===== src/rtl/rv32i_pkg.sv =====
// Shared constants and types for the RV32I memory-access stage.
package rv32i_pkg;

  localparam logic [6:0] OP_LOAD  = 7'b0000011;
  localparam logic [6:0] OP_STORE = 7'b0100011;

  localparam logic [2:0] F3_B  = 3'b000;
  localparam logic [2:0] F3_H  = 3'b001;
  localparam logic [2:0] F3_W  = 3'b010;
  localparam logic [2:0] F3_BU = 3'b100;
  localparam logic [2:0] F3_HU = 3'b101;

  typedef enum logic {IDLE, BUS} mem_state_t;

endpackage


===== src/rtl/rv32i_memlane.sv =====
// Byte-lane logic: store steering/enables, load extraction/extension,
// and misalignment / illegal-func3 classification.
module rv32i_memlane
  import rv32i_pkg::*;
(
  input  logic        is_store,
  input  logic [2:0]  func3,
  input  logic [1:0]  addr_lo,
  input  logic [31:0] rs2_data,
  input  logic [31:0] rdata,
  output logic [31:0] wdata,
  output logic [3:0]  be,
  output logic [31:0] load_data,
  output logic        misalign,
  output logic        illegal
);

  logic [7:0]  ld_byte;
  logic [15:0] ld_half;

  always_comb begin
    ld_byte = rdata[7:0];
    case (addr_lo)
      2'd0: ld_byte = rdata[7:0];
      2'd1: ld_byte = rdata[15:8];
      2'd2: ld_byte = rdata[23:16];
      2'd3: ld_byte = rdata[31:24];
      default: ld_byte = rdata[7:0];
    endcase
  end

  assign ld_half = addr_lo[1] ? rdata[31:16] : rdata[15:0];

  always_comb begin
    wdata     = rs2_data;
    be        = 4'b1111;
    load_data = rdata;
    misalign  = 1'b0;
    illegal   = 1'b0;
    case (func3)
      F3_B: begin
        load_data = {{24{ld_byte[7]}}, ld_byte};
        if (is_store) begin
          wdata = {4{rs2_data[7:0]}};
          be    = 4'b0001 << addr_lo;
        end
      end
      F3_H: begin
        misalign  = addr_lo[0];
        load_data = {{16{ld_half[15]}}, ld_half};
        if (is_store) begin
          wdata = {2{rs2_data[15:0]}};
          be    = addr_lo[1] ? 4'b1100 : 4'b0011;
        end
      end
      F3_W: misalign = |addr_lo;
      F3_BU: begin
        illegal   = is_store;
        load_data = {24'd0, ld_byte};
      end
      F3_HU: begin
        illegal   = is_store;
        misalign  = addr_lo[0];
        load_data = {16'd0, ld_half};
      end
      default: illegal = 1'b1;
    endcase
  end

endmodule


===== src/rtl/rv32i_memtop.sv =====
// RV32I memory-access stage: issues loads/stores on a req/ack bus, stalls
// upstream while busy, and forwards writeback results.
module rv32i_memtop
  import rv32i_pkg::*;
#(
  parameter int unsigned TIMEOUT_CYCLES = 16
) (
  input  logic        clk,
  input  logic        reset,
  input  logic        valid_in,
  input  logic [31:0] pc_in,
  input  logic [31:0] iw_in,
  input  logic [31:0] alu_in,
  input  logic [31:0] rs2_data_in,
  input  logic        wb_en_in,
  input  logic [4:0]  wb_reg_in,
  output logic        stall_out,
  output logic        mem_req,
  output logic        mem_we,
  output logic [31:0] mem_addr,
  output logic [31:0] mem_wdata,
  output logic [3:0]  mem_be,
  input  logic [31:0] mem_rdata,
  input  logic        mem_ack,
  output logic        valid_out,
  output logic [31:0] pc_out,
  output logic [31:0] iw_out,
  output logic [31:0] wb_data_out,
  output logic        wb_en_out,
  output logic [4:0]  wb_reg_out,
  output logic        misalign_err,
  output logic        bus_err
);

  localparam int CW = $clog2(TIMEOUT_CYCLES);
  localparam logic [CW-1:0] CNT_LAST = CW'(TIMEOUT_CYCLES - 1);

  mem_state_t    state_reg, state_next;
  logic [CW-1:0] cnt_reg, cnt_next;
  logic          accept, complete, timeout;

  logic        is_load, is_store, is_mem;
  logic [31:0] lane_wdata, lane_load;
  logic [3:0]  lane_be;
  logic        lane_misalign, lane_illegal;

  assign is_load  = (iw_in[6:0] == OP_LOAD);
  assign is_store = (iw_in[6:0] == OP_STORE);
  assign is_mem   = is_load | is_store;

  // Upstream holds its inputs while stalled, so the same lane instance
  // serves both acceptance (store steering) and completion (load extraction).
  rv32i_memlane u_lane (
    .is_store  (is_store),
    .func3     (iw_in[14:12]),
    .addr_lo   (alu_in[1:0]),
    .rs2_data  (rs2_data_in),
    .rdata     (mem_rdata),
    .wdata     (lane_wdata),
    .be        (lane_be),
    .load_data (lane_load),
    .misalign  (lane_misalign),
    .illegal   (lane_illegal)
  );

  always_comb begin
    state_next = state_reg;
    cnt_next   = cnt_reg;
    accept     = 1'b0;
    complete   = 1'b0;
    timeout    = 1'b0;
    case (state_reg)
      IDLE: begin
        if (valid_in && is_mem && !lane_illegal && !lane_misalign) begin
          state_next = BUS;
          cnt_next   = '0;
          accept     = 1'b1;
        end
      end
      BUS: begin
        if (mem_ack) begin
          state_next = IDLE;
          cnt_next   = '0;
          complete   = 1'b1;
        end else if (cnt_reg == CNT_LAST) begin
          state_next = IDLE;
          cnt_next   = '0;
          timeout    = 1'b1;
        end else begin
          cnt_next = cnt_reg + CW'(1);
        end
      end
      default: state_next = IDLE;
    endcase
  end

  always_ff @(posedge clk or negedge reset) begin
    if (!reset) begin
      state_reg <= IDLE;
      cnt_reg   <= '0;
    end else begin
      state_reg <= state_next;
      cnt_reg   <= cnt_next;
    end
  end

  assign stall_out = (state_reg == BUS);
  assign mem_req   = (state_reg == BUS);

  always_ff @(posedge clk or negedge reset) begin
    if (!reset) begin
      mem_we       <= 1'b0;
      mem_addr     <= '0;
      mem_wdata    <= '0;
      mem_be       <= '0;
      valid_out    <= 1'b0;
      pc_out       <= '0;
      iw_out       <= '0;
      wb_data_out  <= '0;
      wb_en_out    <= 1'b0;
      wb_reg_out   <= '0;
      misalign_err <= 1'b0;
      bus_err      <= 1'b0;
    end else begin
      valid_out <= 1'b0;
      if (accept) begin
        mem_we    <= is_store;
        mem_addr  <= {alu_in[31:2], 2'b00};
        mem_wdata <= lane_wdata;
        mem_be    <= lane_be;
      end
      // Non-memory, illegal-func3 and misaligned instructions retire directly.
      if (state_reg == IDLE && valid_in && !accept) begin
        valid_out    <= 1'b1;
        pc_out       <= pc_in;
        iw_out       <= iw_in;
        wb_reg_out   <= wb_reg_in;
        wb_data_out  <= alu_in;
        wb_en_out    <= wb_en_in && !is_mem;
        misalign_err <= is_mem && !lane_illegal && lane_misalign;
        bus_err      <= 1'b0;
      end
      if (complete || timeout) begin
        valid_out    <= 1'b1;
        pc_out       <= pc_in;
        iw_out       <= iw_in;
        wb_reg_out   <= wb_reg_in;
        wb_data_out  <= (complete && !mem_we) ? lane_load : 32'd0;
        wb_en_out    <= complete && !mem_we && wb_en_in;
        misalign_err <= 1'b0;
        bus_err      <= timeout;
      end
    end
  end

endmodule


===== config.mk =====
export PLATFORM = asap7
export DESIGN_NAME = rv32i_memtop
export DESIGN_NICKNAME = d
export VERILOG_FILES = /design/src/rtl/rv32i_pkg.sv /design/src/rtl/rv32i_memlane.sv /design/src/rtl/rv32i_memtop.sv
export SDC_FILE = /design/constraint.sdc
export NUM_CORES = 1
export LEC_CHECK = 0
export ABC_AREA = 1
export BUFFER_PORTS_ARGS = -buffer_cell BUFx4_ASAP7_75t_R
export CAP_MARGIN = 20
export CORE_ASPECT_RATIO = 0.5
export CORE_MARGIN = 1.2
export CORE_UTILIZATION = 45
export CORNER = BC
export DETAILED_ROUTE_END_ITERATION = 10
export PLACE_DENSITY_LB_ADDON = 0.08
export SYNTH_ARGS = -nofsm -noshare
export SYNTH_HDL_FRONTEND = slang
export SYNTH_SLANG_ARGS = --single-unit

===== constraint.sdc =====
# times in ps, capacitances in fF
create_clock -name clk -period 580 [get_ports clk]
set_clock_uncertainty 15 [all_clocks]
set_input_delay 58 -clock clk [delete_from_list [all_inputs] [get_ports clk]]
set_output_delay 58 -clock clk [all_outputs]
set_load 10 [all_outputs]

==> parameters.txt, run 1 <==
Parameter                              Value

Clock network
  Post-cts sizing count ... 0
  Maximum root-to-sink buffer count ... 2
  CTS Hold Buffers Added ... 102
  Number of clock sinks seen by CTS ... 177
  CTS root buffer ... BUFx8_ASAP7_75t_R
  Post-CTS setup repair buffer count ... 0
  Clock network latency to the later pin of the worst-skew pair ... 62 ps
  TritonCTS clock tree ... built
  Clock transition time at the flip-flop clock pins of the worst setup and hold paths ... 12 ps
  TritonCTS Buffers ... 17
  H-Tree Depth ... 4

STA
  Slew Limit Headroom ... 33.7%
  FMAX ... 2270 MHz
  Max-slew violation total from the final report ... 0
  Transition time at the pin with the least slew margin ... 212 ps
  RSZ-0062 raised after global routing ... false
  Number of hold violations in the final report ... 0
  Share of the cycle needed by the critical path after routing ... 76.0%
  Time the final worst path needs with I/O delays and setup ... 441 ps
  Summed negative setup slack over all endpoints ... 0 ps
  # setup viols final ... 0

Layout
  Commonest cells after routing, fill and taps aside ... BUFx4_ASAP7_75t_R, OAI21x1_ASAP7_75t_R, INVx1_ASAP7_75t_R
  Most common cell after layout, fill and taps aside ... BUFx4_ASAP7_75t_R
  Filler cell count ... 1813
  Number of nets in the layout ... 1902
  Relative area change from synthesis to final layout ... 36.6%
  Antenna cell count ... 0
  Cell area after layout ... 214 um2
  Share of cells above drive strength 1 ... 31.8%

Critical path
  Crit path launch type ... register
  Crit path capture type ... register
  Worst path arrival time ... 469 ps
  Worst Path Class, Setup ... register to register
  Critical path fanouts, max ... 81
  Data required, critical path ... 608 ps

Die
  Die Span X ... 28.8 um
  DIE AREA ... 450 um2
  Die Span Y ... 15.6 um
  Number of placement rows ... 48
  Starting density of the core ... 46.0%
  Core footprint ... 342 um2
  Number of placed I/O pins ... 346

Synthesis
  Count of cell types in the netlist ... 28
  Cells after Synth ... 1148
  Share of flip-flops with an asynchronous set or reset after synthesis ... 100%
  Compound-cell area share of the yosys netlist ... 26.9%
  Synthesized flop and latch total ... 177
  Sequential area share after synthesis ... 42.7%
  XOR/XNOR share of the synthesized area ... 0%
  Yosys warning count ... 1
  Main combinational cell family by area after synthesis ... compound AO/OA/AOI/OAI gates
  Post-Syn Area ... 157 um2
  Adder and majority cell fraction of the synthesized area ... 0%
  Average cell area after synthesis ... 0.137 um2
  Fraction of the mapped netlist area in simple logic gates ... 20.2%
  Most frequently used flop master after synthesis ... DFFASRHQNx1_ASAP7_75t_R

Min path
  Kind of path behind the tightest hold check ... input port to async pin

Power
  Static leakage ... 114 nW
  Pwr Density ... 6640 mW/mm2
  Largest vdd supply drop ... 3130 uV

Route
  Via-per-instance ratio ... 6.53
  Wire per inst ... 2.15 um
  Total Routed Length ... 4000 um
  1st-pass router iterations ... 2
  Antenna-violating nets left ... 0
  DRC violations left ... 0
  Drt initial violations ... 185
  Vias after detailed routing ... 12200

Global route
  Overflow after GRT ... 0
  Maximum number of pins on one net before global-route repair ... 82
  Total global routing track utilization ... 10.9%
  Global-route wire length before repair ... 6260 um
  Number of global-route vias before repair ... 11700

Placement
  HPWL reported at the end of detailed placement ... 3150 um
  Port Buffers ... 343
  GP Congestion ... 0.575
  Placed Instance Area ... 199 um2

Run
  Max-capacitance violation count ... 0

Run status
  Status ... finished clean
-- metrics by stage --
step	total power [mW]	hold WS (ps)	setup slack (ps)	std cells	utilization, %
after global placement	0.898	22.7	166	1729	58.1
after floorplan	0.748	21.7	310	1325	-
final	1.42	1.83	139	1865	62.8
after CTS	1.43	2.02	171	1864	62.7
after detailed placement	0.901	22.9	160	1731	58.2
after global routing	1.46	2.14	136	1865	62.8
-- cell usage after synthesis, types with 2 or more instances --
cell	n	area, um2
OAI21x1_ASAP7_75t_R	250	29.2
INVx1_ASAP7_75t_R	207	9.05
DFFASRHQNx1_ASAP7_75t_R	177	67.1
NAND2x1_ASAP7_75t_R	115	10.1
NOR2x1_ASAP7_75t_R	106	9.27
AOI21x1_ASAP7_75t_R	83	9.68
BUFx2_ASAP7_75t_R	34	2.48
AND2x2_ASAP7_75t_R	33	2.89
NOR3x1_ASAP7_75t_R	33	5.29
BUFx3_ASAP7_75t_R	30	2.62
OA21x2_ASAP7_75t_R	18	1.84
NAND3x1_ASAP7_75t_R	16	2.57
AND3x1_ASAP7_75t_R	11	0.962
AO21x1_ASAP7_75t_R	7	0.612
BUFx4_ASAP7_75t_R	5	0.510
BUFx6f_ASAP7_75t_R	5	0.729
AOI22x1_ASAP7_75t_R	3	0.437
NAND2x2_ASAP7_75t_R	3	0.437
BUFx4f_ASAP7_75t_R	2	0.233
INVx2_ASAP7_75t_R	2	0.117
-- final cells by class --
| cell class | count | area [um2] | area share [%] |
|---|---|---|---|
| clock buffers | 20 | 5.83 | 2.72 |
| clock inverters | 11 | 1.98 | 0.925 |
| inverters | 209 | 9.17 | 4.28 |
| multi-input cells | 683 | 74.0 | 34.5 |
| flip-flops and latches | 177 | 67.1 | 31.3 |
| well taps | 121 | 3.53 | 1.65 |
| tie cells | 179 | 7.83 | 3.65 |
| repair buffers | 465 | 45.0 | 21.0 |
-- cells by family after synthesis --
family,Yosys count
other,2
AND/OR/NAND/NOR,319
AO/OA/AOI/OAI,364
buffers and inverters,286
flip-flops,177
-- routing by layer --
| layer | vias up | track usage (%) | wire length [um] |
|---|---|---|---|
| M1 | 4587 | - | - |
| M2 | 6592 | 24.0 | 1450 |
| M3 | 724 | 21.7 | 1960 |
| M4 | 283 | 3.44 | 306 |
| M5 | 0 | 4.54 | 284 |
| M6 | 0 | 0 | 0 |
| M7 | - | 0 | 0 |
-- report_power, final --
group / switching, mW / internal, mW / leakage (nW)
Sequential: 0.0296 / 0.412 / 20.5
Combinational: 0.296 / 0.170 / 87.0
Clock: 0.214 / 0.301 / 6.73
-- critical path: stages (launching register included) --
cell and delay, ps:
DFFASRHQNx1_ASAP7_75t_R 86, NOR2x1_ASAP7_75t_R 46, NAND2x2_ASAP7_75t_R 51, NAND2x2_ASAP7_75t_R 35, AOI21x1_ASAP7_75t_R 16, BUFx3_ASAP7_75t_R 32
INVx2_ASAP7_75t_R 11, BUFx6f_ASAP7_75t_R 37, OAI21x1_ASAP7_75t_R 24
-- final timing paths --
check	from	end	slack (ps)	cells past startpoint
min in group clk	iw_in[14]	iw_out[14]$_DFFE_PN0P_	5	3
setup reg to reg	mem_req$_DFF_PN0_	iw_out[28]$_DFFE_PN0P_	139	8
hold / removal	reset	pc_out[5]$_DFFE_PN0P_	2	2
hold reg to reg	iw_out[10]$_DFFE_PN0P_	iw_out[10]$_DFFE_PN0P_	23	1
setup / recovery	mem_req$_DFF_PN0_	iw_out[28]$_DFFE_PN0P_	139	8
max in group asynchronous	reset	iw_out[22]$_DFFE_PN0P_	391	3
No activity file was read; power rests on OpenSTA's default activity.
==> run 2: changes to the inputs <==
Clock period 580 ps to 445 ps, I/O delays scaled along.
==> run 2 against run 1 <==
Effect of this change:
- combinational power increased by 37%
- maximum frequency is 26% higher
- global-route usage rose by 0.61 points
- worst hold slack improved by 0.30 ps
- largest cell class unchanged
==> parameters.txt, run 2 (same netlist as run 1, synthesis figures left out) <==
Parameter                              Value

Die
  Number of placement rows ... 48 (unchanged)
  DIE AREA ... 450 um2 (unchanged)
  Die Span X ... 28.8 um (unchanged)
  Die Span Y ... 15.6 um (unchanged)
  Starting density of the core ... 46.0% (unchanged)
  Core footprint ... 342 um2 (unchanged)
  Number of placed I/O pins ... 346 (unchanged)

STA
  FMAX ... 2850 MHz (+26%)
  Share of the cycle needed by the critical path after routing ... 78.8% (+2.8 points)
  Transition time at the pin with the least slew margin ... 168 ps (-43.9 ps)
  Summed negative setup slack over all endpoints ... 0 ps (unchanged)
  Post-route worst setup slack ... 94.2 ps (-44.9 ps)
  RSZ-0062 raised after global routing ... false
  # setup viols final ... 0 (unchanged)
  Slew Limit Headroom ... 47.4% (+14 points)
  Number of hold violations in the final report ... 0 (unchanged)
  Max-slew violation total from the final report ... 0 (unchanged)
  Time the final worst path needs with I/O delays and setup ... 351 ps (-90.1 ps)

Route
  Wire per inst ... 2.09 um (-2.5%)
  Via-per-instance ratio ... 6.44 (-1.5%)
  1st-pass router iterations ... 4 (+2)
  Drt initial violations ... 167 (-9.7%)
  Wl on M2 ... 1450 um (-0.34%)
  M4 wire len ... 358 um (+17%)
  Total Routed Length ... 4230 um (+5.7%)
  Antenna-violating nets left ... 0 (unchanged)
  DRC violations left ... 0 (unchanged)
  Vias after detailed routing ... 13000 (+6.8%)
  DR WL M3 ... 2150 um (+9.7%)

Critical path
  Slowest Stage Delay on Critical Path ... 76 ps (-10 ps)
  Critical path capture point ... wb_data_out[30]$_DFFE_PN0P_
  Critical path fanouts, max ... 17 (-79%)
  Number of logic stages on the critical path including buffering ... 10 (+2)
  Startpoint of the most critical setup path ... mem_req$_DFF_PN0_
  Data required, critical path ... 484 ps (-124 ps)
  Crit path launch type ... register
  Worst path top cell family by delay ... buffers and inverters
  Crit path capture type ... register
  Worst path arrival time ... 390 ps (-79 ps)
  Count of cells along the worst register-to-register path ... 10 (+2)
  Number of buffer and inverter stages on the critical path ... 4 (+1)
  Worst R2R Setup Slack ... 94 ps (-45 ps)
  Crit-path slowest cell ... INVx1_ASAP7_75t_R
  Critical R2R Launch ... mem_req$_DFF_PN0_
  Destination of the worst register-to-register timing path ... wb_data_out[30]$_DFFE_PN0P_
  Ordered cell list for the critical path ... BUFx3 -> INVx2 -> NAND2x1 -> BUFx3 -> NAND2x2 -> INVx1 -> NAND2x1 -> OAI21x1 -> NOR2x1 -> NOR2x1
  Worst Path Class, Setup ... register to register

Min path
  Kind of path behind the tightest hold check ... input port to register

Run
  Max-capacitance violation count ... 0 (unchanged)

Clock network
  TritonCTS clock tree ... built
  H-Tree Depth ... 4 (unchanged)
  Maximum root-to-sink buffer count ... 2 (unchanged)
  Post-CTS setup repair buffer count ... 0 (unchanged)
  Clock transition time at the flip-flop clock pins of the worst setup and hold paths ... 15 ps (+3 ps)
  Number of clock sinks seen by CTS ... 177 (unchanged)
  Post-cts sizing count ... 0 (unchanged)
  Clock network latency to the later pin of the worst-skew pair ... 63 ps (about the same)
  TritonCTS Buffers ... 17 (unchanged)
  CTS Hold Buffers Added ... 246 (+140%)
  CTS root buffer ... BUFx8_ASAP7_75t_R

Power
  Cell internal pwr ... 1.17 mW (+32%)
  Power dissipated by switching net loads ... 0.725 mW (+34%)
  Sequential share of power ... 30.4% (-0.6 points)
  Pwr Density ... 8370 mW/mm2 (+26%)
  Logic gate share of total power ... 33.8% (+1.0 points)
  Largest vdd supply drop ... 3980 uV (+27%)
  Clock power frac ... 35.8% (-0.4 points)
  Static leakage ... 121 nW (+6.0%)
  Switching share of power ... 38.3% (+0.39 points)

Layout
  Antenna cell count ... 0 (unchanged)
  Final cell utilization of the core ... 66.2% (+3.4 points)
  Number of nets in the layout ... 2059 (+8.3%)
  Most common cell after layout, fill and taps aside ... BUFx4_ASAP7_75t_R
  Relative area change from synthesis to final layout ... 44.1%
  Share of cells above drive strength 1 ... 37.4% (+5.7 points)
  Commonest cells after routing, fill and taps aside ... BUFx4_ASAP7_75t_R, OAI21x1_ASAP7_75t_R, BUFx2_ASAP7_75t_R

Run status
  Status ... finished clean

Global route
  Overflow after GRT ... 0 (unchanged)
  Global-route wire length before repair ... 6640 um (+6.1%)
  Total global routing track utilization ... 11.6% (+0.61 points)
  Maximum number of pins on one net before global-route repair ... 73 (-11%)
  Number of global-route vias before repair ... 12600 (+7.5%)

Placement
  GP Congestion ... 0.570 (-0.87%)
  HPWL reported at the end of detailed placement ... 3220 um (+2.2%)
  Pre-CTS setup slack ... 72.1 ps (-87.8 ps)
  Port Buffers ... 343 (unchanged)
==> run 2: changes by cell type in the layout (fill, tap and decap cells not counted), sizes merged <==
cell | before | now
CKINVDC | 4 | 6
BUF | 485 | 641
==> run 2: worst register-to-register path: stages (launching register included) <==
cell	delay, ps
DFFASRHQNx1_ASAP7_75t_R	38
BUFx3_ASAP7_75t_R	26
INVx2_ASAP7_75t_R	21
NAND2x1_ASAP7_75t_R	12
BUFx3_ASAP7_75t_R	29
NAND2x2_ASAP7_75t_R	49
INVx1_ASAP7_75t_R	79
NAND2x1_ASAP7_75t_R	36
OAI21x1_ASAP7_75t_R	16
NOR2x1_ASAP7_75t_R	11
NOR2x1_ASAP7_75t_R	10
==> run 2: metrics by stage <==
step                      cell area [um2]  cells  total power, mW  hold WS (ps)
final                                 226   2023             1.89          2.14
after CTS                             226   2019             1.90          1.27
after global placement                200   1741             1.17          22.6
after floorplan                       165   1325            0.975          12.6
after detailed placement              200   1741             1.18          22.9
after global routing                  226   2023             1.95         0.321
==> run 2: how the worst min path moves through the flow <==
stage / startpoint / to / slack, ps / depth (start not counted)
2_1_floorplan: reset / bus_err$_DFFE_PN0P_ / 13 / 0
3_3_place_gp: iw_out[2]$_DFFE_PN0P_ / iw_out[2]$_DFFE_PN0P_ / 23 / 1
6_report: pc_in[30] / pc_out[30]$_DFFE_PN0P_ / 2 / 5
3_5_place_dp: iw_out[19]$_DFFE_PN0P_ / iw_out[19]$_DFFE_PN0P_ / 23 / 1
5_1_grt: pc_in[29] / pc_out[29]$_DFFE_PN0P_ / 0.3 / 5
4_1_cts: rs2_data_in[4] / mem_wdata[4]$_DFFE_PN0P_ / 1 / 4
==> run 2: power by group through the flow <==
stage | Clock, mW | Sequential, mW | Combinational, mW
floorplan | 0 | 0.580 | 0.395
global placement | 0 | 0.584 | 0.587
detailed placement | 0 | 0.585 | 0.590
CTS | 0.684 | 0.575 | 0.640
global route | 0.706 | 0.578 | 0.662
finish | 0.678 | 0.575 | 0.640
==> run 2: metal layers <==
layer	vias up	GRT usage (%)	share of wire, %
M1	4902	-	-
M2	7064	24.3	34
M3	771	24.4	51
M4	283	3.20	8.5
M5	0	4.46	6.5
M6	0	0	0
M7	-	0	0
==> run 2: layout make-up <==
class | count | area (um2)
tap | 121 | 3.53
clock inverter | 13 | 2.58
clock buffer | 19 | 5.66
tie | 179 | 7.83
fill | 1805 | 115
multi-input combinational | 683 | 74.0
sequential | 177 | 67.1
inverter | 209 | 9.17
timing repair buffer | 622 | 56.3
